This run uses the ASAP7 PDK with modified .lib files. The gates' delay, capacitance and power values were changed, so the results differ from those of the original ASAP7. The other PDK files (.lef, .gds, wire RC) are unchanged.

<file path="src/rtl/mem_port_arbiter.sv">
// Round-robin arbiter sharing one fixed-latency memory port between
// instruction fetch (port 0, read-only) and load/store (port 1).
module mem_port_arbiter #(
    parameter int unsigned DW      = 16,
    parameter int unsigned MEM_LAT = 2
) (
    input  logic          clk,
    input  logic          rst_n,
    input  logic          req0,
    input  logic [DW-1:0] addr0,
    input  logic          req1,
    input  logic [DW-1:0] addr1,
    input  logic          we1,
    input  logic [DW-1:0] wdata1,
    input  logic [DW-1:0] mem_rdata,
    output logic          mem_sel,
    output logic [DW-1:0] mem_addr,
    output logic          mem_we,
    output logic [DW-1:0] mem_wdata,
    output logic          mem_en,
    output logic          gnt0,
    output logic          gnt1,
    output logic          done0,
    output logic          done1,
    output logic [DW-1:0] rdata,
    output logic          busy
);

    localparam int unsigned CW = 4;

    typedef enum logic [1:0] {
        IDLE   = 2'd0,
        ACCESS = 2'd1,
        DONE   = 2'd2
    } state_t;

    state_t        state, state_nxt;
    logic          last_q, last_nxt;
    logic [CW-1:0] cnt_q, cnt_nxt;
    logic          win1;

    logic          mem_sel_nxt;
    logic [DW-1:0] mem_addr_nxt;
    logic          mem_we_nxt;
    logic [DW-1:0] mem_wdata_nxt;
    logic          mem_en_nxt;
    logic          gnt0_nxt;
    logic          gnt1_nxt;
    logic          done0_nxt;
    logic          done1_nxt;
    logic [DW-1:0] rdata_nxt;
    logic          busy_nxt;

    // State, pointer, counter and output registers; reset aborts any access
    always_ff @(posedge clk) begin
        if (!rst_n) begin
            state     <= IDLE;
            last_q    <= 1'b1;
            cnt_q     <= '0;
            mem_sel   <= 1'b0;
            mem_addr  <= '0;
            mem_we    <= 1'b0;
            mem_wdata <= '0;
            mem_en    <= 1'b0;
            gnt0      <= 1'b0;
            gnt1      <= 1'b0;
            done0     <= 1'b0;
            done1     <= 1'b0;
            rdata     <= '0;
            busy      <= 1'b0;
        end else begin
            state     <= state_nxt;
            last_q    <= last_nxt;
            cnt_q     <= cnt_nxt;
            mem_sel   <= mem_sel_nxt;
            mem_addr  <= mem_addr_nxt;
            mem_we    <= mem_we_nxt;
            mem_wdata <= mem_wdata_nxt;
            mem_en    <= mem_en_nxt;
            gnt0      <= gnt0_nxt;
            gnt1      <= gnt1_nxt;
            done0     <= done0_nxt;
            done1     <= done1_nxt;
            rdata     <= rdata_nxt;
            busy      <= busy_nxt;
        end
    end

    // Next-state and next-output logic: arbitrate, hold the access, pulse done
    always_comb begin
        state_nxt     = state;
        last_nxt      = last_q;
        cnt_nxt       = cnt_q;
        win1          = 1'b0;
        mem_sel_nxt   = mem_sel;
        mem_addr_nxt  = mem_addr;
        mem_we_nxt    = mem_we;
        mem_wdata_nxt = mem_wdata;
        mem_en_nxt    = mem_en;
        gnt0_nxt      = gnt0;
        gnt1_nxt      = gnt1;
        done0_nxt     = 1'b0;
        done1_nxt     = 1'b0;
        rdata_nxt     = rdata;
        busy_nxt      = busy;

        case (state)
            IDLE: begin
                if (req0 || req1) begin
                    // Port 1 wins alone, or on a tie when port 0 was served last
                    win1          = req1 & (~req0 | ~last_q);
                    mem_sel_nxt   = win1;
                    mem_addr_nxt  = win1 ? addr1 : addr0;
                    mem_we_nxt    = win1 & we1;
                    mem_wdata_nxt = win1 ? wdata1 : '0;
                    mem_en_nxt    = 1'b1;
                    gnt0_nxt      = ~win1;
                    gnt1_nxt      = win1;
                    busy_nxt      = 1'b1;
                    cnt_nxt       = CW'(MEM_LAT - 1);
                    state_nxt     = ACCESS;
                end
            end
            ACCESS: begin
                if (cnt_q == '0) begin
                    if (!mem_we) begin
                        rdata_nxt = mem_rdata;
                    end
                    mem_en_nxt = 1'b0;
                    mem_we_nxt = 1'b0;
                    gnt0_nxt   = 1'b0;
                    gnt1_nxt   = 1'b0;
                    done0_nxt  = ~mem_sel;
                    done1_nxt  = mem_sel;
                    last_nxt   = mem_sel;
                    state_nxt  = DONE;
                end else begin
                    cnt_nxt = cnt_q - CW'(1);
                end
            end
            DONE: begin
                busy_nxt  = 1'b0;
                state_nxt = IDLE;
            end
            default: begin
                state_nxt = IDLE;
            end
        endcase
    end

endmodule

</file>
<file path="config.mk">
export PLATFORM = asap7
export DESIGN_NAME = mem_port_arbiter
export DESIGN_NICKNAME = d
export VERILOG_FILES = /design/src/rtl/mem_port_arbiter.sv
export SDC_FILE = /design/constraint.sdc
export NUM_CORES = 1
export LEC_CHECK = 0
export ABC_AREA = 1
export BC_NLDM_LIB_FILES = /design/modified/asap7sc7p5t_AO_RVT_FF_nldm_211120.lib /design/modified/asap7sc7p5t_INVBUF_RVT_FF_nldm_220122.lib /design/modified/asap7sc7p5t_OA_RVT_FF_nldm_211120.lib /design/modified/asap7sc7p5t_SIMPLE_RVT_FF_nldm_211120.lib /design/modified/asap7sc7p5t_SEQ_RVT_FF_nldm_220123.lib
export BUFFER_PORTS_ARGS = -buffer_cell BUFx4_ASAP7_75t_R
export CORE_UTILIZATION = 46
export CORNER = BC
export DETAILED_ROUTE_END_ITERATION = 8
export GPL_ROUTABILITY_DRIVEN = 0
export PLACE_DENSITY = 0.81
export SYNTH_ARGS = -nofsm -noshare
export SYNTH_HDL_FRONTEND = slang
export SYNTH_SLANG_ARGS = --single-unit
export TNS_END_PERCENT = 50
</file>
<file path="constraint.sdc">
# times in ps, capacitances in fF
create_clock -name clk -period 110 [get_ports clk]
set_clock_uncertainty 10 [all_clocks]
set_input_delay 5.5 -clock clk [delete_from_list [all_inputs] [get_ports clk]]
set_output_delay 5.5 -clock clk [all_outputs]
set_load 1 [all_outputs]
</file>
<file path="asap7_excerpts/config.mk">
# Excerpt of asap7/config.mk
# A value set with ?= is a default, which the design's own settings replace.
export DONT_USE_CELLS          = *x1p*_ASAP7* *xp*_ASAP7*
export DONT_USE_CELLS          += SDF* ICG*
export IO_PLACER_H             ?= M4
export IO_PLACER_V             ?= M5
export PLACE_DENSITY ?= 0.60
export MIN_ROUTING_LAYER       ?= M2
export MIN_CLK_ROUTING_LAYER   ?= M4
export MAX_ROUTING_LAYER       ?= M7
</file>
<file path="asap7_excerpts/tech.lef">
# Excerpt of asap7/lef/asap7_tech_1x_201209.lef
LAYER M2
  TYPE ROUTING ;
  DIRECTION HORIZONTAL ;
  WIDTH 0.018 ;
  PITCH 0.045 0.036 ;
END M2
LAYER M3
  TYPE ROUTING ;
  DIRECTION VERTICAL ;
  PITCH 0.036 ;
  WIDTH 0.018 ;
END M3
LAYER M4
  TYPE ROUTING ;
  DIRECTION HORIZONTAL ;
  PITCH 0.048 ;
  WIDTH 0.024 ;
END M4
LAYER M5
  TYPE ROUTING ;
  DIRECTION VERTICAL ;
  PITCH 0.048 ;
  WIDTH 0.024 ;
END M5
LAYER M6
  TYPE ROUTING ;
  DIRECTION HORIZONTAL ;
  PITCH 0.064 ;
  WIDTH 0.032 ;
END M6
LAYER M7
  TYPE ROUTING ;
  DIRECTION VERTICAL ;
  PITCH 0.064 ;
  WIDTH 0.032 ;
  TYPE ROUTING ;
  DIRECTION VERTICAL ;
END M7
# Excerpt of asap7/lef/asap7sc7p5t_28_R_1x_220121a.lef
SITE asap7sc7p5t
  CLASS CORE ;
  SIZE 0.054 BY 0.270 ;
END asap7sc7p5t
</file>
<file path="asap7_excerpts/setRC.tcl">
# Excerpt of asap7/setRC.tcl
# kohm/um and fF/um, for estimates until the routed wires are extracted.
set_layer_rc -layer M2 -resistance 4.62311E-02 -capacitance 1.84542E-01
set_layer_rc -layer M3 -resistance 3.63251E-02 -capacitance 1.53955E-01
set_layer_rc -layer M4 -resistance 2.03083E-02 -capacitance 1.89434E-01
set_layer_rc -layer M5 -resistance 1.93005E-02 -capacitance 1.71593E-01
set_layer_rc -layer M6 -resistance 1.18619E-02 -capacitance 1.76146E-01
set_layer_rc -layer M7 -resistance 1.25311E-02 -capacitance 1.47030E-01
set_wire_rc -signal -resistance 3.23151E-02 -capacitance 1.73323E-01
set_wire_rc -clock -resistance 5.13971E-02 -capacitance 1.44549E-01
</file>
<file path="asap7_excerpts/modified/cells.lib">
/* Modified .lib (not the original ASAP7 values) */
/* An excerpt, not the whole library; the values are the modified ones that the flow read. It holds,
   for a selection of cell families, the type with the most total area after synthesis of the first
   run. Some cells of the worst setup path after layout of the first run are included. Delay tables
   are given for some arcs of that path, cut to the rows and columns near its slews and loads.
   Further tables are examples, with their first few index points only. Units and nominal
   conditions, the same in each file, are given once. Everything else is left out. */
/* /design/modified/asap7sc7p5t_AO_RVT_FF_nldm_211120.lib (modified) */
library (asap7sc7p5t_AO_RVT_FF_nldm_211120) {
  delay_model : table_lookup;
  capacitive_load_unit (1,ff);
  leakage_power_unit : "1pW";
  time_unit : "1ps";
  voltage_unit : "1V";
  nom_voltage : 0.77;
  lu_table_template (delay_template_7x7_x1) {
    variable_1 : input_net_transition;
    variable_2 : total_output_net_capacitance;
  }
  power_lut_template (power_template_7x7_x1) {
    variable_1 : input_transition_time;
    variable_2 : total_output_net_capacitance;
  }
  cell (AO31x2_ASAP7_75t_R) {
    area : 0.23328;
    leakage_power () {
      value : 167.245;
    }
    pin (Y) {
      direction : output;
      function : "(A1 * A2 * A3) + (B)";
      timing () {
        related_pin : "A1";
        timing_sense : positive_unate;
        timing_type : combinational;
        cell_rise (delay_template_7x7_x1) {
          index_1 ("5, 10");
          index_2 ("1.44, 2.88");
          values ( \
            "8.14319, 9.49617", \
            "8.88354, 10.2368" \
          );
        }
      }
      internal_power () {
        related_pin : "B";
        when : "(!A1 * !A2 * !A3)";
        rise_power (power_template_7x7_x1) {
          index_1 ("5, 10");
          index_2 ("1.44, 2.88, 5.76");
          values ( \
            "0.151016, 0.160228, 0.169913", \
            "0.140882, 0.148606, 0.158358" \
          );
        }
      }
    }
    pin (A1) {
      direction : input;
      capacitance : 1.385;
      rise_capacitance : 1.36667;
      fall_capacitance : 1.385;
    }
    pin (A2) {
      direction : input;
      capacitance : 1.29659;
      rise_capacitance : 1.29659;
      fall_capacitance : 1.29475;
    }
    pin (A3) {
      direction : input;
      capacitance : 1.28531;
      rise_capacitance : 1.28531;
      fall_capacitance : 1.28355;
    }
    pin (B) {
      direction : input;
      capacitance : 1.11549;
      rise_capacitance : 1.11549;
      fall_capacitance : 1.11472;
    }
  }
}
/* /design/modified/asap7sc7p5t_INVBUF_RVT_FF_nldm_220122.lib (modified) */
library (asap7sc7p5t_INVBUF_RVT_FF_nldm_211120) {
  lu_table_template (delay_template_7x7_x1) {
    variable_1 : input_net_transition;
    variable_2 : total_output_net_capacitance;
  }
  power_lut_template (power_template_7x7_x1) {
    variable_1 : input_transition_time;
    variable_2 : total_output_net_capacitance;
  }
  cell (BUFx10_ASAP7_75t_R) {
    area : 0.20412;
    pin (Y) {
      direction : output;
      function : "A";
      timing () {
        related_pin : "A";
        timing_sense : positive_unate;
        timing_type : combinational;
        cell_fall (delay_template_7x7_x1) {
          index_1 ("10, 20");
          index_2 ("11.52, 23.04, 46.08, 92.16");
          values ( \
            "10.3985, 12.2971, 15.5959, 21.7311", \
            "12.2053, 14.0871, 17.3855, 23.525" \
          );
        }
      }
    }
    pin (A) {
      direction : input;
      capacitance : 1.53571;
      rise_capacitance : 1.53388;
      fall_capacitance : 1.53571;
    }
  }
  cell (BUFx2_ASAP7_75t_R) {
    area : 0.0729;
    leakage_power () {
      value : 90.4577;
    }
    pin (Y) {
      direction : output;
      function : "A";
    }
    pin (A) {
      direction : input;
      capacitance : 0.663598;
      rise_capacitance : 0.663598;
      fall_capacitance : 0.663212;
    }
  }
  cell (INVx1_ASAP7_75t_R) {
    area : 0.04374;
    leakage_power () {
      value : 27.0714;
    }
    pin (Y) {
      direction : output;
      function : "!A";
      timing () {
        related_pin : "A";
        timing_sense : negative_unate;
        timing_type : combinational;
        cell_rise (delay_template_7x7_x1) {
          index_1 ("5, 10");
          index_2 ("0.72, 1.44, 2.88");
          values ( \
            "5.14806, 7.10554, 10.9386", \
            "6.61307, 8.77241, 12.5882" \
          );
        }
      }
      internal_power () {
        related_pin : "A";
        rise_power (power_template_7x7_x1) {
          index_1 ("5, 10, 20");
          index_2 ("0.72, 1.44");
          values ( \
            "0.0936684, 0.0964698", \
            "0.0901866, 0.0918726", \
            "0.0914028, 0.0920616" \
          );
        }
      }
    }
    pin (A) {
      direction : input;
      capacitance : 0.724739;
      rise_capacitance : 0.724699;
      fall_capacitance : 0.724739;
    }
  }
}
/* /design/modified/asap7sc7p5t_OA_RVT_FF_nldm_211120.lib (modified) */
library (asap7sc7p5t_OA_RVT_FF_nldm_211120) {
  lu_table_template (delay_template_7x7_x1) {
    variable_1 : input_net_transition;
    variable_2 : total_output_net_capacitance;
  }
  cell (OAI21x1_ASAP7_75t_R) {
    area : 0.11664;
    leakage_power () {
      value : 102.564;
    }
    pin (Y) {
      direction : output;
      function : "(!A1 * !A2) + (!B)";
      timing () {
        related_pin : "A1";
        timing_sense : negative_unate;
        timing_type : combinational;
        cell_rise (delay_template_7x7_x1) {
          index_1 ("5, 10, 20");
          index_2 ("0.72, 1.44, 2.88");
          values ( \
            "4.6507, 5.81942, 8.08067", \
            "5.56901, 6.71939, 8.98756", \
            "7.10156, 8.52445, 10.9541" \
          );
        }
      }
    }
    pin (A1) {
      direction : input;
      capacitance : 1.89599;
      rise_capacitance : 1.89599;
      fall_capacitance : 1.87413;
    }
    pin (A2) {
      direction : input;
      capacitance : 1.65075;
      rise_capacitance : 1.64874;
      fall_capacitance : 1.65075;
    }
    pin (B) {
      direction : input;
      capacitance : 2.1097;
      rise_capacitance : 2.10875;
      fall_capacitance : 2.1097;
    }
  }
}
/* /design/modified/asap7sc7p5t_SIMPLE_RVT_FF_nldm_211120.lib (modified) */
library (asap7sc7p5t_SIMPLE_RVT_FF_nldm_250407) {
  lu_table_template (delay_template_7x7) {
    variable_1 : input_net_transition;
    variable_2 : total_output_net_capacitance;
  }
  cell (AND2x2_ASAP7_75t_R) {
    area : 0.08748;
    cell_leakage_power : 107.84;
    leakage_power () {
      value : 107.84;
    }
    pin (Y) {
      direction : output;
      function : "(A * B)";
      timing () {
        related_pin : "A";
        timing_sense : positive_unate;
        timing_type : combinational;
        cell_fall (delay_template_7x7) {
          index_1 ("5, 10, 20");
          index_2 ("1.44, 2.88, 5.76");
          values ( \
            "14.1973, 16.3633, 20.0451", \
            "15.8302, 17.9963, 21.6825", \
            "19.0231, 21.1902, 24.8803" \
          );
        }
      }
    }
    pin (A) {
      direction : input;
      capacitance : 0.723875;
      rise_capacitance : 0.723875;
      fall_capacitance : 0.709422;
    }
    pin (B) {
      direction : input;
      capacitance : 0.738574;
      rise_capacitance : 0.737458;
      fall_capacitance : 0.738574;
    }
  }
  cell (NAND2x1_ASAP7_75t_R) {
    area : 0.08748;
    cell_leakage_power : 63.5298;
    leakage_power () {
      value : 63.5298;
    }
    pin (Y) {
      direction : output;
      function : "(!A) + (!B)";
    }
    pin (A) {
      direction : input;
      capacitance : 1.08977;
      rise_capacitance : 1.08977;
      fall_capacitance : 1.05576;
    }
    pin (B) {
      direction : input;
      capacitance : 1.09136;
      rise_capacitance : 1.08973;
      fall_capacitance : 1.09136;
    }
  }
  cell (NAND2x2_ASAP7_75t_R) {
    area : 0.1458;
    pin (Y) {
      direction : output;
      function : "(!A) + (!B)";
      timing () {
        related_pin : "A";
        timing_sense : negative_unate;
        timing_type : combinational;
        cell_rise (delay_template_7x7) {
          index_1 ("10, 20, 40");
          index_2 ("2.88, 5.76");
          values ( \
            "9.1028, 12.2559", \
            "11.7239, 15.0135", \
            "15.6018, 19.8914" \
          );
        }
      }
    }
    pin (A) {
      direction : input;
      capacitance : 2.12008;
      rise_capacitance : 2.12008;
      fall_capacitance : 2.05655;
    }
    pin (B) {
      direction : input;
      capacitance : 2.24398;
      rise_capacitance : 2.24013;
      fall_capacitance : 2.24398;
    }
  }
  cell (NOR2x2_ASAP7_75t_R) {
    area : 0.1458;
    cell_leakage_power : 81.656;
    leakage_power () {
      value : 81.656;
    }
    pin (Y) {
      direction : output;
      function : "(!A * !B)";
      timing () {
        related_pin : "A";
        timing_sense : negative_unate;
        timing_type : combinational;
        cell_fall (delay_template_7x7) {
          index_1 ("10, 20, 40");
          index_2 ("2.88, 5.76");
          values ( \
            "6.97986, 9.34803", \
            "8.8536, 11.4838", \
            "11.4298, 14.8425" \
          );
        }
      }
      timing () {
        related_pin : "B";
        timing_sense : negative_unate;
        timing_type : combinational;
        cell_fall (delay_template_7x7) {
          index_1 ("5, 10, 20");
          index_2 ("2.88, 5.76, 11.52");
          values ( \
            "5.24145, 7.61097, 12.2252", \
            "6.24698, 8.64402, 13.2906", \
            "7.85604, 10.7078, 15.4217" \
          );
        }
      }
    }
    pin (A) {
      direction : input;
      capacitance : 2.93055;
      rise_capacitance : 2.8339;
      fall_capacitance : 2.93055;
    }
    pin (B) {
      direction : input;
      capacitance : 3.09495;
      rise_capacitance : 3.09495;
      fall_capacitance : 3.08908;
    }
  }
  cell (OR2x2_ASAP7_75t_R) {
    area : 0.08748;
    cell_leakage_power : 130.295;
    leakage_power () {
      value : 130.295;
    }
    pin (Y) {
      direction : output;
      function : "(A) + (B)";
      timing () {
        related_pin : "A";
        timing_sense : positive_unate;
        timing_type : combinational;
        cell_rise (delay_template_7x7) {
          index_1 ("5, 10");
          index_2 ("1.44, 2.88");
          values ( \
            "12.9982, 15.1415", \
            "14.4184, 16.5562" \
          );
        }
      }
    }
    pin (A) {
      direction : input;
      capacitance : 0.700425;
      rise_capacitance : 0.685043;
      fall_capacitance : 0.700425;
    }
    pin (B) {
      direction : input;
      capacitance : 0.697891;
      rise_capacitance : 0.697891;
      fall_capacitance : 0.697195;
    }
  }
}
/* /design/modified/asap7sc7p5t_SEQ_RVT_FF_nldm_220123.lib (modified) */
library (asap7sc7p5t_SEQ_RVT_FF_nldm_220123) {
  lu_table_template (delay_template_7x7) {
    variable_1 : input_net_transition;
    variable_2 : total_output_net_capacitance;
  }
  power_lut_template (passive_power_template_7x1) {
    variable_1 : input_transition_time;
  }
  cell (DFFHQNx1_ASAP7_75t_R) {
    area : 0.2916;
    leakage_power () {
      value : 141.656;
    }
    pin (QN) {
      direction : output;
      function : "IQN";
      timing () {
        related_pin : "CLK";
        timing_sense : non_unate;
        timing_type : rising_edge;
        cell_fall (delay_template_7x7) {
          index_1 ("5, 10, 20");
          index_2 ("1.44, 2.88, 5.76");
          values ( \
            "21.4734, 24.9393, 30.2553", \
            "22.3903, 25.857, 31.1724", \
            "24.0199, 27.4829, 32.8001" \
          );
        }
      }
    }
    pin (CLK) {
      direction : input;
      capacitance : 0.563771;
      rise_capacitance : 0.558845;
      fall_capacitance : 0.563771;
      internal_power () {
        when : "(!D * !QN)";
        fall_power (passive_power_template_7x1) {
          index_1 ("5, 10, 20");
          values ( \
            "0.372268, 0.369263, 0.366589" \
          );
        }
      }
    }
    pin (D) {
      direction : input;
      capacitance : 0.671058;
      rise_capacitance : 0.671058;
      fall_capacitance : 0.668796;
    }
    ff (IQN,IQNN) {
      clocked_on : "CLK";
      next_state : "!D";
    }
  }
}
</file>
(results with the modified .lib)
After elaboration in Yosys (flattened, before gate mapping)
Cells that the tools add are included.
- bits in registers: 63
- latch bits: 0
- memory bits (writable): 0
- memory bits (read-only): 0
- input bits: 69
- output and inout port bits: 56
- word-level logic and storage cells: 59
- memories kept: 0
- $add $sub $neg: 1
- multiply operators: 0
- divide/modulo/power cells: 0
- magnitude comparators: 0
- equal/unequal tests: 5
- shift operators: 0
- muxes and demuxes: 18
- bitwise gates (word level): 8
- reductions and logical operators: 13
- operators by type and width (cell ; count):
    two-way mux 16 bit ; 2
    AND reduction 3 bit ; 4
    case mux 1 bit (2 select lines) ; 5
    two-way mux 4 bit ; 2
    case mux 4 bit (2 select lines) ; 1
    AND reduction 2 bit ; 4
    inequality test 2 bit (second input constant) ; 3
    two-way mux 1 bit ; 5
    inverter 1 bit ; 5
    zero test 4 bit ; 1
    two-way mux 2 bit ; 2
    case mux 2 bit (2 select lines) ; 1
    nonzero test 2 bit ; 2
    subtractor 4 x 1 -> 4 bit (second input constant) ; 1
    AND 1 bit ; 2
    equality test 2 x 1 -> 1 bit (second input constant) ; 1
    equality test 2 bit (second input constant) ; 1
    zero test 2 bit ; 1
    logical OR 1 bit ; 1
    OR 1 bit ; 1

Longest topological paths before layout
Gate-level depths: netlist of the first run.
- word-level depth: 6
- mapped depth: 7
- gate-level depth less buffers: 6

Worst setup path before layout of the first run
OpenSTA, ideal clock, no wires.
- path type: reg-to-reg
- from: reg cnt_q[0]
- to: reg rdata[10]
- setup time: 9.0 ps
- arrival: 105.3 ps
- data required time: 91.0 ps
- slack: -14.2 ps
- stages on the path, launching flop included: 7
- path buffers: 1
- clock period less this slack: 124.2 ps
- cells stage by stage: DFFHQNx1 -> NAND2x2 -> NOR2x2 -> NAND3x2 -> BUFx12f -> NOR2x2 -> NOR2x2
- cells in the longest elaborated chain, start to end: 2
- RTL lines (element ; RTL line ; text):
    from (decl) ; 39 ; logic [CW-1:0] cnt_q, cnt_nxt;
    from (signal assigned) ; 74 ; cnt_q <= cnt_nxt;
    zero test 4 bit ; 125 ; if (cnt_q == '0) begin
    AND reduction 3 bit (no source line) ; n/a ;
    to (signal assigned) ; 84 ; rdata <= rdata_nxt;
    to (decl) ; 25 ; output logic [DW-1:0] rdata,
No other way between the ends.
A chain may end at the register's enable or synchronous reset.

Worst setup path after layout of the first run
- from: reg cnt_q[2]
- to: reg done1
- cells in the longest elaborated chain, start to end: 2
- RTL lines (element ; RTL line ; text):
    zero test 4 bit ; 125 ;
    AND reduction 3 bit (no source line) ; n/a ;
    to (signal assigned) ; 83 ; done1 <= done1_nxt;
    to (decl) ; 24 ; output logic done1,
No other way between the ends.

The excerpt's cells in the synthesized netlist of the first run
- cells by type (cell ; count ; area of all instances (um^2)):
    DFFHQNx1 ; 63 ; 18.371
    INVx1 ; 91 ; 3.980
    AO31x2 ; 16 ; 3.732
    NOR2x2 ; 22 ; 3.208
    NAND2x1 ; 36 ; 3.149
    BUFx2 ; 18 ; 1.312
    OAI21x1 ; 4 ; 0.467
    AND2x2 ; 2 ; 0.175
    NAND2x2 ; 1 ; 0.146
    OR2x2 ; 1 ; 0.087
    other types (14) ; 95 ; 11.343
    all cells ; 349 ; 45.971

Cell delays on the worst setup path of the routed design of the first run
With extracted wires. A load is pins plus wire; the timer also models wire resistance, so a delay can differ from the table's value at that load.
- path type: reg-to-reg
- launch clock arrival: 23.7 ps
- arcs (cell ; pins ; edges ; wire delay to the input (ps) ; input transition (ps) ; load (fF) ; arc delay (ps) ; arrival at the output (ps)):
    DFFHQNx1 ; CLK->QN ; rise->fall ; 0.0 ; 13.2 ; 3.11 ; 26.7 ; 50.4
    NAND2x2 ; A->Y ; fall->rise ; 0.2 ; 15.8 ; 3.86 ; 11.6 ; 62.3
    NOR2x2 ; A->Y ; rise->fall ; 0.3 ; 14.5 ; 4.40 ; 8.9 ; 71.5
    BUFx10 ; A->Y ; fall->fall ; 0.3 ; 11.6 ; 31.63 ; 11.4 ; 83.2
    NAND2x2 ; A->Y ; fall->rise ; 6.6 ; 23.8 ; 3.29 ; 12.9 ; 102.6
    NOR2x2 ; B->Y ; rise->fall ; 0.3 ; 14.6 ; 3.75 ; 7.7 ; 110.6
    AND2x2 ; A->Y ; fall->fall ; 0.2 ; 11.2 ; 0.70 ; 15.1 ; 125.9
- arrival: 126.0 ps
- data required time: 121.5 ps
- slack: -4.5 ps

(results with the modified .lib)
==> results of run 1 <==
-- critical path: stages, from the launching register on --
cell and delay, ps:
DFFHQNx1 27, NAND2x2 12, NOR2x2 9, BUFx10 11, NAND2x2 13, NOR2x2 8, AND2x2 15
-- what timing repair did --
| action | in CTS | in global routing |
|---|---|---|
| pin swaps | 0 | 4 |
| setup buffers | 0 | 1 |
| gates resized for setup | 2 | 7 |
| hold endpoints to repair | 54 | 47 |
| endpoints found under the setup margin | 2 | 7 |
| hold buffers | 114 | 103 |
-- layer usage --
metal | vias to the layer above | global-route usage, % | wire [um]
M1 | 1820 | - | -
M2 | 2371 | 18.8 | 434
M3 | 282 | 20.1 | 696
M4 | 76 | 5.57 | 145
M5 | 0 | 3.25 | 79
M6 | 0 | 0 | 0
M7 | - | 0 | 0
-- flip-flops by register name (all words and copies together) (netlist names), 2 cells and up --
name / flops
cnt_q: 4
state: 2
mem_wdata: 16
rdata: 16
mem_addr: 16
-- power groups by stage --
| stage | Sequential (mW) | Combinational, mW | Clock, mW |
|---|---|---|---|
| after floorplan | 0.601 | 0.677 | 0 |
| after global placement | 0.600 | 0.960 | 0 |
| after detailed placement | 0.603 | 0.971 | 0 |
| after CTS | 0.590 | 1.05 | 0.570 |
| after global routing | 0.598 | 1.19 | 0.604 |
| final | 0.593 | 1.14 | 0.578 |
-- cell usage in the layout, fill, tap and decap left out --
master	instances
AO32x1	16
BUFx6f	9
OA211x2	2
AOI21x1	15
AO21x1	20
AOI221x1	13
AND2x2	2
OA21x2	2
INVx1	91
DFFHQNx2	2
AOI211x1	1
AO31x2	16
NAND3x2	1
INVx2	2
BUFx4	124
BUFx2	226
AO22x1	1
BUFx3	15
NAND2x1	34
BUFx8	3
NAND2x2	3
OR2x2	1
NOR2x2	22
BUFx10	1
NOR2x1	19
BUFx5	1
DFFHQNx1	61
INVx3	1
BUFx12	2
NAND3x1	1
OAI21x1	4
-- Yosys cell counts (4+ instances only) --
library cell / n
AO31x2: 16
INVx1: 91
DFFHQNx1: 63
AOI221x1: 13
AOI21x1: 15
BUFx2: 18
OAI21x1: 4
NOR2x2: 22
AO21x1: 20
AO32x1: 16
NOR2x1: 19
NAND2x1: 36
-- area by class of cell --
| type | count | share of cell area (%) |
|---|---|---|
| timing repair buffer | 366 | 39.3 |
| multi-input combinational | 173 | 27.6 |
| sequential | 63 | 23.1 |
| inverter | 93 | 5.14 |
| tap | 72 | 2.63 |
| clock buffer | 15 | 2.16 |
| clock inverter | 1 | 0.0915 |
-- how the worst max path moves through the flow --
stage                         from        end  slack [ps]  cells past startpoint
after floorplan           cnt_q[0]  rdata[10]         -13                      6
after global placement    cnt_q[3]      done0          -1                      6
after detailed placement  cnt_q[3]      done0          -3                      6
after CTS                   mem_we     mem_we         0.9                      3
after global routing      cnt_q[2]      done1          -6                      6
final                     cnt_q[2]      done1          -5                      6
-- metrics by stage --
| stage | setup slack [ps] | total power, mW | setup TNS, ps | hold slack, ps | cell area [um^2] |
|---|---|---|---|---|---|
| floorplan | -13.3 | 1.28 | -171 | -2.43 | 46.0 |
| global placement | -1.20 | 1.56 | -2.39 | 6.31 | 61.7 |
| detailed placement | -2.73 | 1.57 | -5.32 | 6.44 | 61.7 |
| CTS | 0.878 | 2.21 | 0 | -16.2 | 71.9 |
| global route | -5.64 | 2.39 | -17.4 | -0.594 | 79.7 |
| finish | -4.50 | 2.31 | -8.60 | 0.126 | 79.7 |
-- kinds of logic (layout without fill, tap and decap cells) --
logic type	count (synthesis)	in the layout	share of synthesized area (%)
simple gates	83	83	19.3
flops	63	63	40.0
buf+inv	113	475	12.5
compound gates	90	90	28.2
==> flow_summary_export.csv, run 1 <==
group,metric,value,unit
placed_design,portBuffers,124,
floorplanning,rows,36,
critical_path,r2r-end,"done1",
sta,setup_viol,2,
route,avgViaCountPerCell,5.81,
placed_design,placed_cells,549,
pwr,p_clk_share,25.0,%
clock_tree,clock_sinks,63,
critical_path,cp-end-kind,"flip-flop",
route,drt_wl_total,1360,um
synth,syn_area_per_cell,0.132,um^2
critical_path,critPathKind,"flip-flop to flip-flop",
pwr,vdd_ir_drop_max,0.0107,V
synth,async_flop_share,0,%
critical_path,worst-endpoint-required,121,ps
layout,antenna_cells,0,
synth,synth-main-ff-cell,"DFFHQNx1",
route,routed-via-count,4549,
sta,worstMarginPinSlew,43.6,ps
pwr,power_switching,1.08,mW
synth,yosysWarnings,1,
synth,syn_area,46.0,um^2
pwr,internal-power,1.23,mW
synth,synth_seq_cells,63,
critical_path,critPathLaunchType,"flip-flop",
sta,max_freq,8730,MHz
global_route,grt_pass1_wl,1860,um
critical_path,crit_arrival,126,ps
critical_path,critical_path_peak_fanout,21,
critical_path,reg2reg_depth,6,
layout,area_delta_synth_final,73.4,%
sta,hold_viol_final,0,
floorplanning,die_area,144,um^2
sta,drv_slew,0,
clock_tree,htree_levels,3,
floorplanning,ios,125,
sta,finalCritPeriodShare,104,%
sta,grt_setup_unrepaired,"yes",
job,cap_violations,0,
synth,yosysSeqAreaShare,40.0,%
layout,n_fill_cell,367,
route,drc,0,
hold_path,hold_end,"mem_addr[15]",
pwr,p_comb_share,49.3,%
pwr,power_frac_seq,25.7,%
synth,synth_top_area_share,40.0,%
hold_path,min-delay-start,"addr1[15]",
placed_design,post-dp-hpwl,761,um
synth,synth_top_cell_by_area,"DFFHQNx1",
status,violations,"setup timing",
synth,ys_types,24,
hold_path,hold_path.class,"input pin to flip-flop",
global_route,grt_max_degree,31,
global_route,grt_pass1_vias,4057,
route,drtAntennaViolNets,0,
layout,seq_area,18.4,um^2
clock_tree,cts_buffers,9,
route,drt-wirelength-per-cell,1.73,um
critical_path,worstReg2RegStart,"cnt_q[2]",
global_route,track_usage,9.78,%
sta,min_period,115,ps
floorplanning,initial_core_util,47.6,%
clock_tree,cts_tree,"done",
synth,synthCells,349,
layout,multi_input_area,22.0,um^2
pwr,leakage,48.1,nW
pwr,swShare,46.8,%
clock_tree,clkSlewWorstSetupHoldPaths,14,ps
global_route,grt_overflow,0,
synth,synthTopCellsByArea,"DFFHQNx1 (40%), INVx1 (8.7%), AO31x2 (8.1%)",
route,drtIter0Drc,42,
floorplanning,die_h,12.0,um
layout,final_nets,775,
clock_tree,clkLatencyLatePin,24,ps
sta,slew_headroom,86.4,%
floorplanning,fp.dieW,12.0,um
status,status,"finished with violations",
critical_path,ff2ff_setup_slack,-5,ps
clock_tree,clockBufferDepth,2,
layout,utilization,82.5,%
clock_tree,clock-root-buffer,"BUFx2",
pwr,power_density,29000,nW/um^2
sta,layout_setup_ws,-4.50,ps
layout,drive_above_1_share,61.2,%
layout,layout.cells.non_filler,783,
synth,syn_nets,418,
route,drtPass1Iterations,3,
floorplanning,core,96.6,um^2
hold_path,min_path_cells,6,
(Power assumes the default switching activity.)
==> run 2, diff against run 1 <==
Settings changed: ABC_AREA 1 to default, CORE_UTILIZATION 46 to 44.
(results with the modified .lib)
==> run 2 against run 1 <==
The run still ends with setup timing unresolved. Global-route usage is 0.83 points higher. Sequential power is 6.2% lower. Combinational power is 36% lower. Sequential share of layout area is 2.3 points higher. Clock-buffer cell count is 2 lower. Non-clock buffer count stayed put. Die area is 12% lower. Largest cell class unchanged. Critical path type unchanged.
==> flow_summary_export.csv, run 2 <==
group,metric,value,unit
global_route,track_usage,10.6,%
placed_design,placed_cell_area,54.1,um^2
sta,setup_viol,31,
floorplanning,initial_core_util,44.6,%
synth,synth_commonest_cells,"DFFHQNx1 (63), INVx1 (62), OA211x2 (33), NAND2x1 (22), AO32x1 (19)",
sta,fin_setup_tns,-223,ps
layout,antenna_cells,0,
placed_design,post-dp-hpwl,688,um
layout,reg.largest.list,"mem_addr x16, mem_wdata x16, rdata x16",
critical_path,critPathMaxStageDelay,34,ps
route,drc,0,
pwr,power_density,25700,nW/um^2
floorplanning,die_area,127,um^2
clock_tree,clockBufferDepth,2,
route,drt_wl_total,1330,um
critical_path,critPathLaunchType,"flip-flop",
floorplanning,rows,34,
global_route,grt_pass1_wl,1690,um
pwr,leakage,50.2,nW
critical_path,critical_path_peak_fanout,6,
critical_path,slowest_stage,"OR5x2",
sta,hold_viol_final,0,
synth,syn_area,37.8,um^2
clock_tree,cts_tree,"done",
global_route,grt_pass1_vias,3804,
critical_path,worst-endpoint-required,120,ps
route,drt-wirelength-per-cell,1.84,um
floorplanning,ios,125,
sta,finalCritPeriodShare,111,%
critical_path,critPathKind,"flip-flop to flip-flop",
floorplanning,core,84.8,um^2
global_route,grt_overflow,0,
clock_tree,cts_buffers,9,
sta,layout_setup_ws,-11.8,ps
synth,syn_area_per_cell,0.130,um^2
sta,worstMarginPinSlew,59.5,ps
route,avgViaCountPerCell,6.03,
layout,drive_above_1_share,72.2,%
layout,final_nets,719,
synth,synth_seq_cells,63,
sta,max_freq,8210,MHz
synth,synthCells,292,
sta,slew_headroom,81.4,%
layout,n_fill_cell,276,
synth,syn_nets,361,
clock_tree,clock_sinks,63,
route,routed-via-count,4363,
synth,synthTopCellsByArea,"DFFHQNx1 (49%), OA211x2 (10%), INVx1 (7.2%)",
synth,synth_top_area_share,48.6,%
synth,ys_types,24,
critical_path,crit_arrival,132,ps
global_route,grt_max_degree,42,
clock_tree,clkSlewWorstSetupHoldPaths,16,ps
sta,grt_setup_unrepaired,"yes",
hold_path,hold_path.class,"input pin to flip-flop",
sta,drv_slew,0,
synth,async_flop_share,0,%
synth,yosysWarnings,1,
synth,yosysMostFrequentCell,"DFFHQNx1",
synth,synth_top_cell_by_area,"DFFHQNx1",
route,wl_m2,405,um
critical_path,crit_family,"simple AND/OR/NAND/NOR gates",
synth,yosysSeqAreaShare,48.6,%
clock_tree,clkLatencyLatePin,24,ps
critical_path,cp-end-kind,"flip-flop",
floorplanning,fp.dieW,11.3,um
placed_design,portBuffers,124,
route,drtPass1Iterations,4,
sta,holdWs,1.94,ps
status,violations,"setup timing",
layout,area_delta_synth_final,91.6,%
layout,stdcell_area,72.5,um^2
pwr,vdd_ir_drop_max,0.00772,V
critical_path,critPathBufInv,3,
status,status,"finished with violations",
synth,synth-main-ff-cell,"DFFHQNx1",
route,wl_m4,149,um
clock_tree,clock-root-buffer,"BUFx2",
job,cap_violations,0,
pwr,power.total,1.86,mW
placed_design,post-place-ws,-14.2,ps
route,drtAntennaViolNets,0,
sta,min_period,122,ps
floorplanning,die_h,11.3,um
layout,most-common-layout-cells,"BUFx2 (203), BUFx4 (124), INVx1 (61), DFFHQNx1 (60), BUFx3 (38)",
route,drtIter0Drc,87,
critical_path,crit_chain,"INVx3 -> OR5x2 -> BUFx3 -> BUFx6f -> NAND2x1 -> OA211x2",
layout,mostFrequentLayoutCell,"BUFx2",
route,dr_wl_m3,698,um
clock_tree,htree_levels,3,
[run 2: changes by cell type in the layout (fill, tap and decap cells not counted), sizes merged, moves of 13 or more]
cell	delta
AOI221	-13
OA21	+16
OA211	+31
NOR2	-38
NAND2	-15
AO31	-16
INV	-26
OR2	+13
[run 2: per-layer routing]
| metal | track usage, % | vias up | share of wire, % |
|---|---|---|---|
| M7 | 0 | - | 0 |
| M3 | 22.4 | 323 | 53 |
| M5 | 4.12 | 0 | 5.6 |
| M4 | 4.88 | 98 | 11 |
| M2 | 20.3 | 2250 | 30 |
| M6 | 0 | 0 | 0 |
| M1 | - | 1692 | - |
[run 2: worst paths after layout]
check / depth (start not counted) / endpoint / slack (ps) / startpoint
setup reg to reg: 6 / rdata[15] / -12 / state[1]
hold / removal: 5 / rdata[10] / 2 / mem_rdata[10]
setup / recovery: 6 / rdata[15] / -12 / state[1]
hold reg to reg: 1 / done0 / 19 / mem_sel
[run 2: report_power, final]
part	internal (mW)	leakage (nW)	switching [mW]
clock network	0.202	1.33	0.368
registers	0.506	9.70	0.0506
logic	0.357	39.2	0.376
[run 2: per-stage QoR]
step	utilization, %	instances
3_5_place_dp	63.8	496
5_1_grt	85.5	723
2_1_floorplan	-	292
6_report	85.5	723
4_1_cts	76.2	626
3_3_place_gp	63.8	496
[run 2: cells by family after synthesis]
logic type	after synthesis	synth area share, %
and+or+nand+nor	60	14.4
DFF	63	48.6
buffers and inverters	84	11.9
AOI/OAI and AO/OA	85	25.1
[run 2: area by class of cell]
type                       instances  area, um^2  area share, %
clock inverter                     3       0.262          0.362
multi-input combinational        145        15.8           21.8
clock buffer                      13        1.43           1.97
sequential                        63        18.4           25.4
inverter                          65        2.93           4.04
timing repair buffer             366        31.6           43.6
tap                               68        1.98           2.74
[run 2: worst register-to-register path, delay by kind of cell, from the launching register on]
kind | cells | stage delay, ps
buffers and inverters | 3 | 24
and+or+nand+nor | 2 | 43
AOI/OAI and AO/OA | 1 | 13
DFF | 1 | 28
[run 2: what timing repair did]
item | CTS | global route
endpoints found under the hold margin | 55 | 48
setup buffers | 8 | 9
pin swaps | 8 | 6
resized for setup | 7 | 14
setup endpoints to repair | 57 | 35
gates cloned | 0 | 1
hold buffers | 106 | 87
==> run 3, diff against run 2 <==
Settings changed: TNS_END_PERCENT 50 to 1.
(results with the modified .lib)
==> run 3 against run 2 <==
Total power is 0.73% lower. First-iteration DRC count is 11% lower. Clock-buffer cell count is 1 higher. The run still ends with setup timing unresolved. Setup slack worse by 0.54 ps. Combinational power is 2.7% lower. Register-to-register slack hardly changed.
==> flow_summary_export.csv, run 3 (synthesized netlist as in run 2, its figures left out) <==
group,metric,value,unit
sta,max_freq,8170,MHz
status,violations,"setup timing",
sta,worstMarginPinSlew,49.4,ps
sta,layout_setup_ws,-12.4,ps
route,drtPass1Iterations,4,
clock_tree,clockBufferDepth,2,
sta,setup_viol,40,
placed_design,post-place-ws,-12.6,ps
route,dr_wl_m3,673,um
critical_path,reg2reg_depth,6,
layout,antenna_cells,0,
critical_path,worstSetupEndpoint,"mem_we",
global_route,track_usage,10.3,%
floorplanning,die_h,11.3,um
global_route,grt_overflow,0,
route,avgViaCountPerCell,5.97,
route,drt_wl_total,1290,um
floorplanning,rows,34,
critical_path,r2r-end,"mem_we",
layout,final_nets,704,
global_route,grt_pass1_vias,3733,
critical_path,crit_arrival,132,ps
floorplanning,ios,125,
layout,area_delta_synth_final,88.0,%
hold_path,hold_path.class,"input pin to flip-flop",
pwr,vdd_ir_drop_max,0.00788,V
clock_tree,clock-root-buffer,"BUFx2",
clock_tree,clkSlewWorstSetupHoldPaths,15,ps
route,drtAntennaViolNets,0,
layout,drive_above_1_share,70.6,%
floorplanning,die_area,127,um^2
critical_path,worstReg2RegStart,"cnt_q[1]",
status,status,"finished with violations",
pwr,leakage,48.6,nW
pwr,power_density,26000,nW/um^2
placed_design,post-dp-hpwl,677,um
critical_path,slowest_stage,"DFFHQNx1",
clock_tree,htree_levels,3,
placed_design,portBuffers,124,
layout,reg.largest.list,"mem_addr x16, mem_wdata x16, rdata x16",
critical_path,worst-endpoint-required,120,ps
clock_tree,clkLatencyLatePin,24,ps
layout,n_fill_cell,266,
critical_path,critPathBufInv,2,
route,drt-wirelength-per-cell,1.82,um
pwr,power.total,1.85,mW
floorplanning,initial_core_util,44.6,%
critical_path,startpoint,"cnt_q[1]",
global_route,grt_max_degree,29,
route,wl_m4,134,um
sta,min_period,122,ps
critical_path,critPathLaunchType,"flip-flop",
critical_path,crit_chain,"AND3x1 -> AND4x1 -> BUFx3 -> BUFx3 -> OR3x1 -> AOI21x1",
global_route,grt_pass1_wl,1650,um
job,cap_violations,0,
floorplanning,core,84.8,um^2
sta,drv_slew,0,
route,wl_m2,401,um
floorplanning,fp.dieW,11.3,um
critical_path,cp-end-kind,"flip-flop",
clock_tree,cts_tree,"done",
sta,finalCritPeriodShare,111,%
critical_path,critical_path_peak_fanout,8,
critical_path,crit_family,"simple AND/OR/NAND/NOR gates",
critical_path,critPathMaxStageDelay,28,ps
route,drc,0,
critical_path,crit_top_cell,"BUFx3",
critical_path,path_depth,6,
sta,grt_setup_unrepaired,"yes",
sta,hold_viol_final,0,
clock_tree,clock_sinks,63,
sta,slew_headroom,84.6,%
layout,most-common-layout-cells,"BUFx2 (203), BUFx4 (124), DFFHQNx1 (63), INVx1 (61), OA211x2 (33)",
critical_path,ff2ff_setup_slack,-12,ps
route,drtIter0Drc,77,
route,routed-via-count,4218,
clock_tree,cts_buffers,9,
critical_path,critPathKind,"flip-flop to flip-flop",
layout,mostFrequentLayoutCell,"BUFx2",
==> run 3: cell count changes in the layout (fill, tap and decap cells not counted), sizes merged <==
cell | before | now
BUF | 379 | 365
INV | 68 | 66
==> run 3: worst min path at each step <==
stage	start	end	cells past startpoint
after global placement	wdata1[2]	mem_wdata[2]	2
final	mem_rdata[7]	rdata[7]	5
after floorplan	wdata1[0]	mem_wdata[0]	1
after CTS	addr0[10]	mem_addr[10]	3
after global routing	mem_rdata[13]	rdata[13]	5
after detailed placement	wdata1[12]	mem_wdata[12]	2
==> run 3: layout make-up <==
cell class,instances,area (um^2),area share (%)
Clock buffer,14,1.66,2.34
Clock inverter,1,0.0729,0.103
Inverter,65,2.92,4.10
Multi-Input combinational cell,145,15.5,21.9
Sequential cell,63,18.4,25.8
Tap cell,68,1.98,2.79
Timing Repair Buffer,351,30.6,43.0
==> run 3: tightest hold or removal path, cell delays in order <==
cell     delay [ps]
BUFx2             6
BUFx2             6
BUFx4             9
BUFx2             6
OA211x2          12
==> run 3: power by group <==
group          switching [mW]  internal, mW  total, mW  leakage (nW)
clock                   0.345         0.233      0.578          1.44
sequential             0.0499         0.505      0.555          9.58
combinational           0.367         0.346      0.713          37.6
total                   0.762          1.08       1.85          48.6
==> run 3: metrics by stage <==
step | instances | util (%) | cell area [um^2] | hold WS [ps] | setup TNS [ps]
2_1_floorplan | 292 | - | 37.9 | -3.80 | -391
3_3_place_gp | 495 | 63.4 | 53.7 | 5.00 | -182
3_5_place_dp | 495 | 63.4 | 53.7 | 5.09 | -225
4_1_cts | 618 | 76.1 | 64.5 | -13.1 | -149
5_1_grt | 707 | 83.9 | 71.1 | 1.84 | -284
6_report | 707 | 83.9 | 71.1 | 2.66 | -246
==> run 3: what timing repair did <==
item,4_1_cts,5_1_grt
pin swaps,6,14
setup buffers,2,0
hold endpoints to repair,54,48
cloned,2,0
resized for setup,20,3
endpoints found under the setup margin,25,57
hold buffers,104,89
==> run 3: metal layers <==
metal,GRT usage (%),vias to the layer above,part of all wire [%]
M7,0,-,0
M6,0,0,0
M5,4.39,2,6.2
M4,5.13,95,10
M3,20.8,298,52
M2,19.9,2162,31
M1,-,1661,-
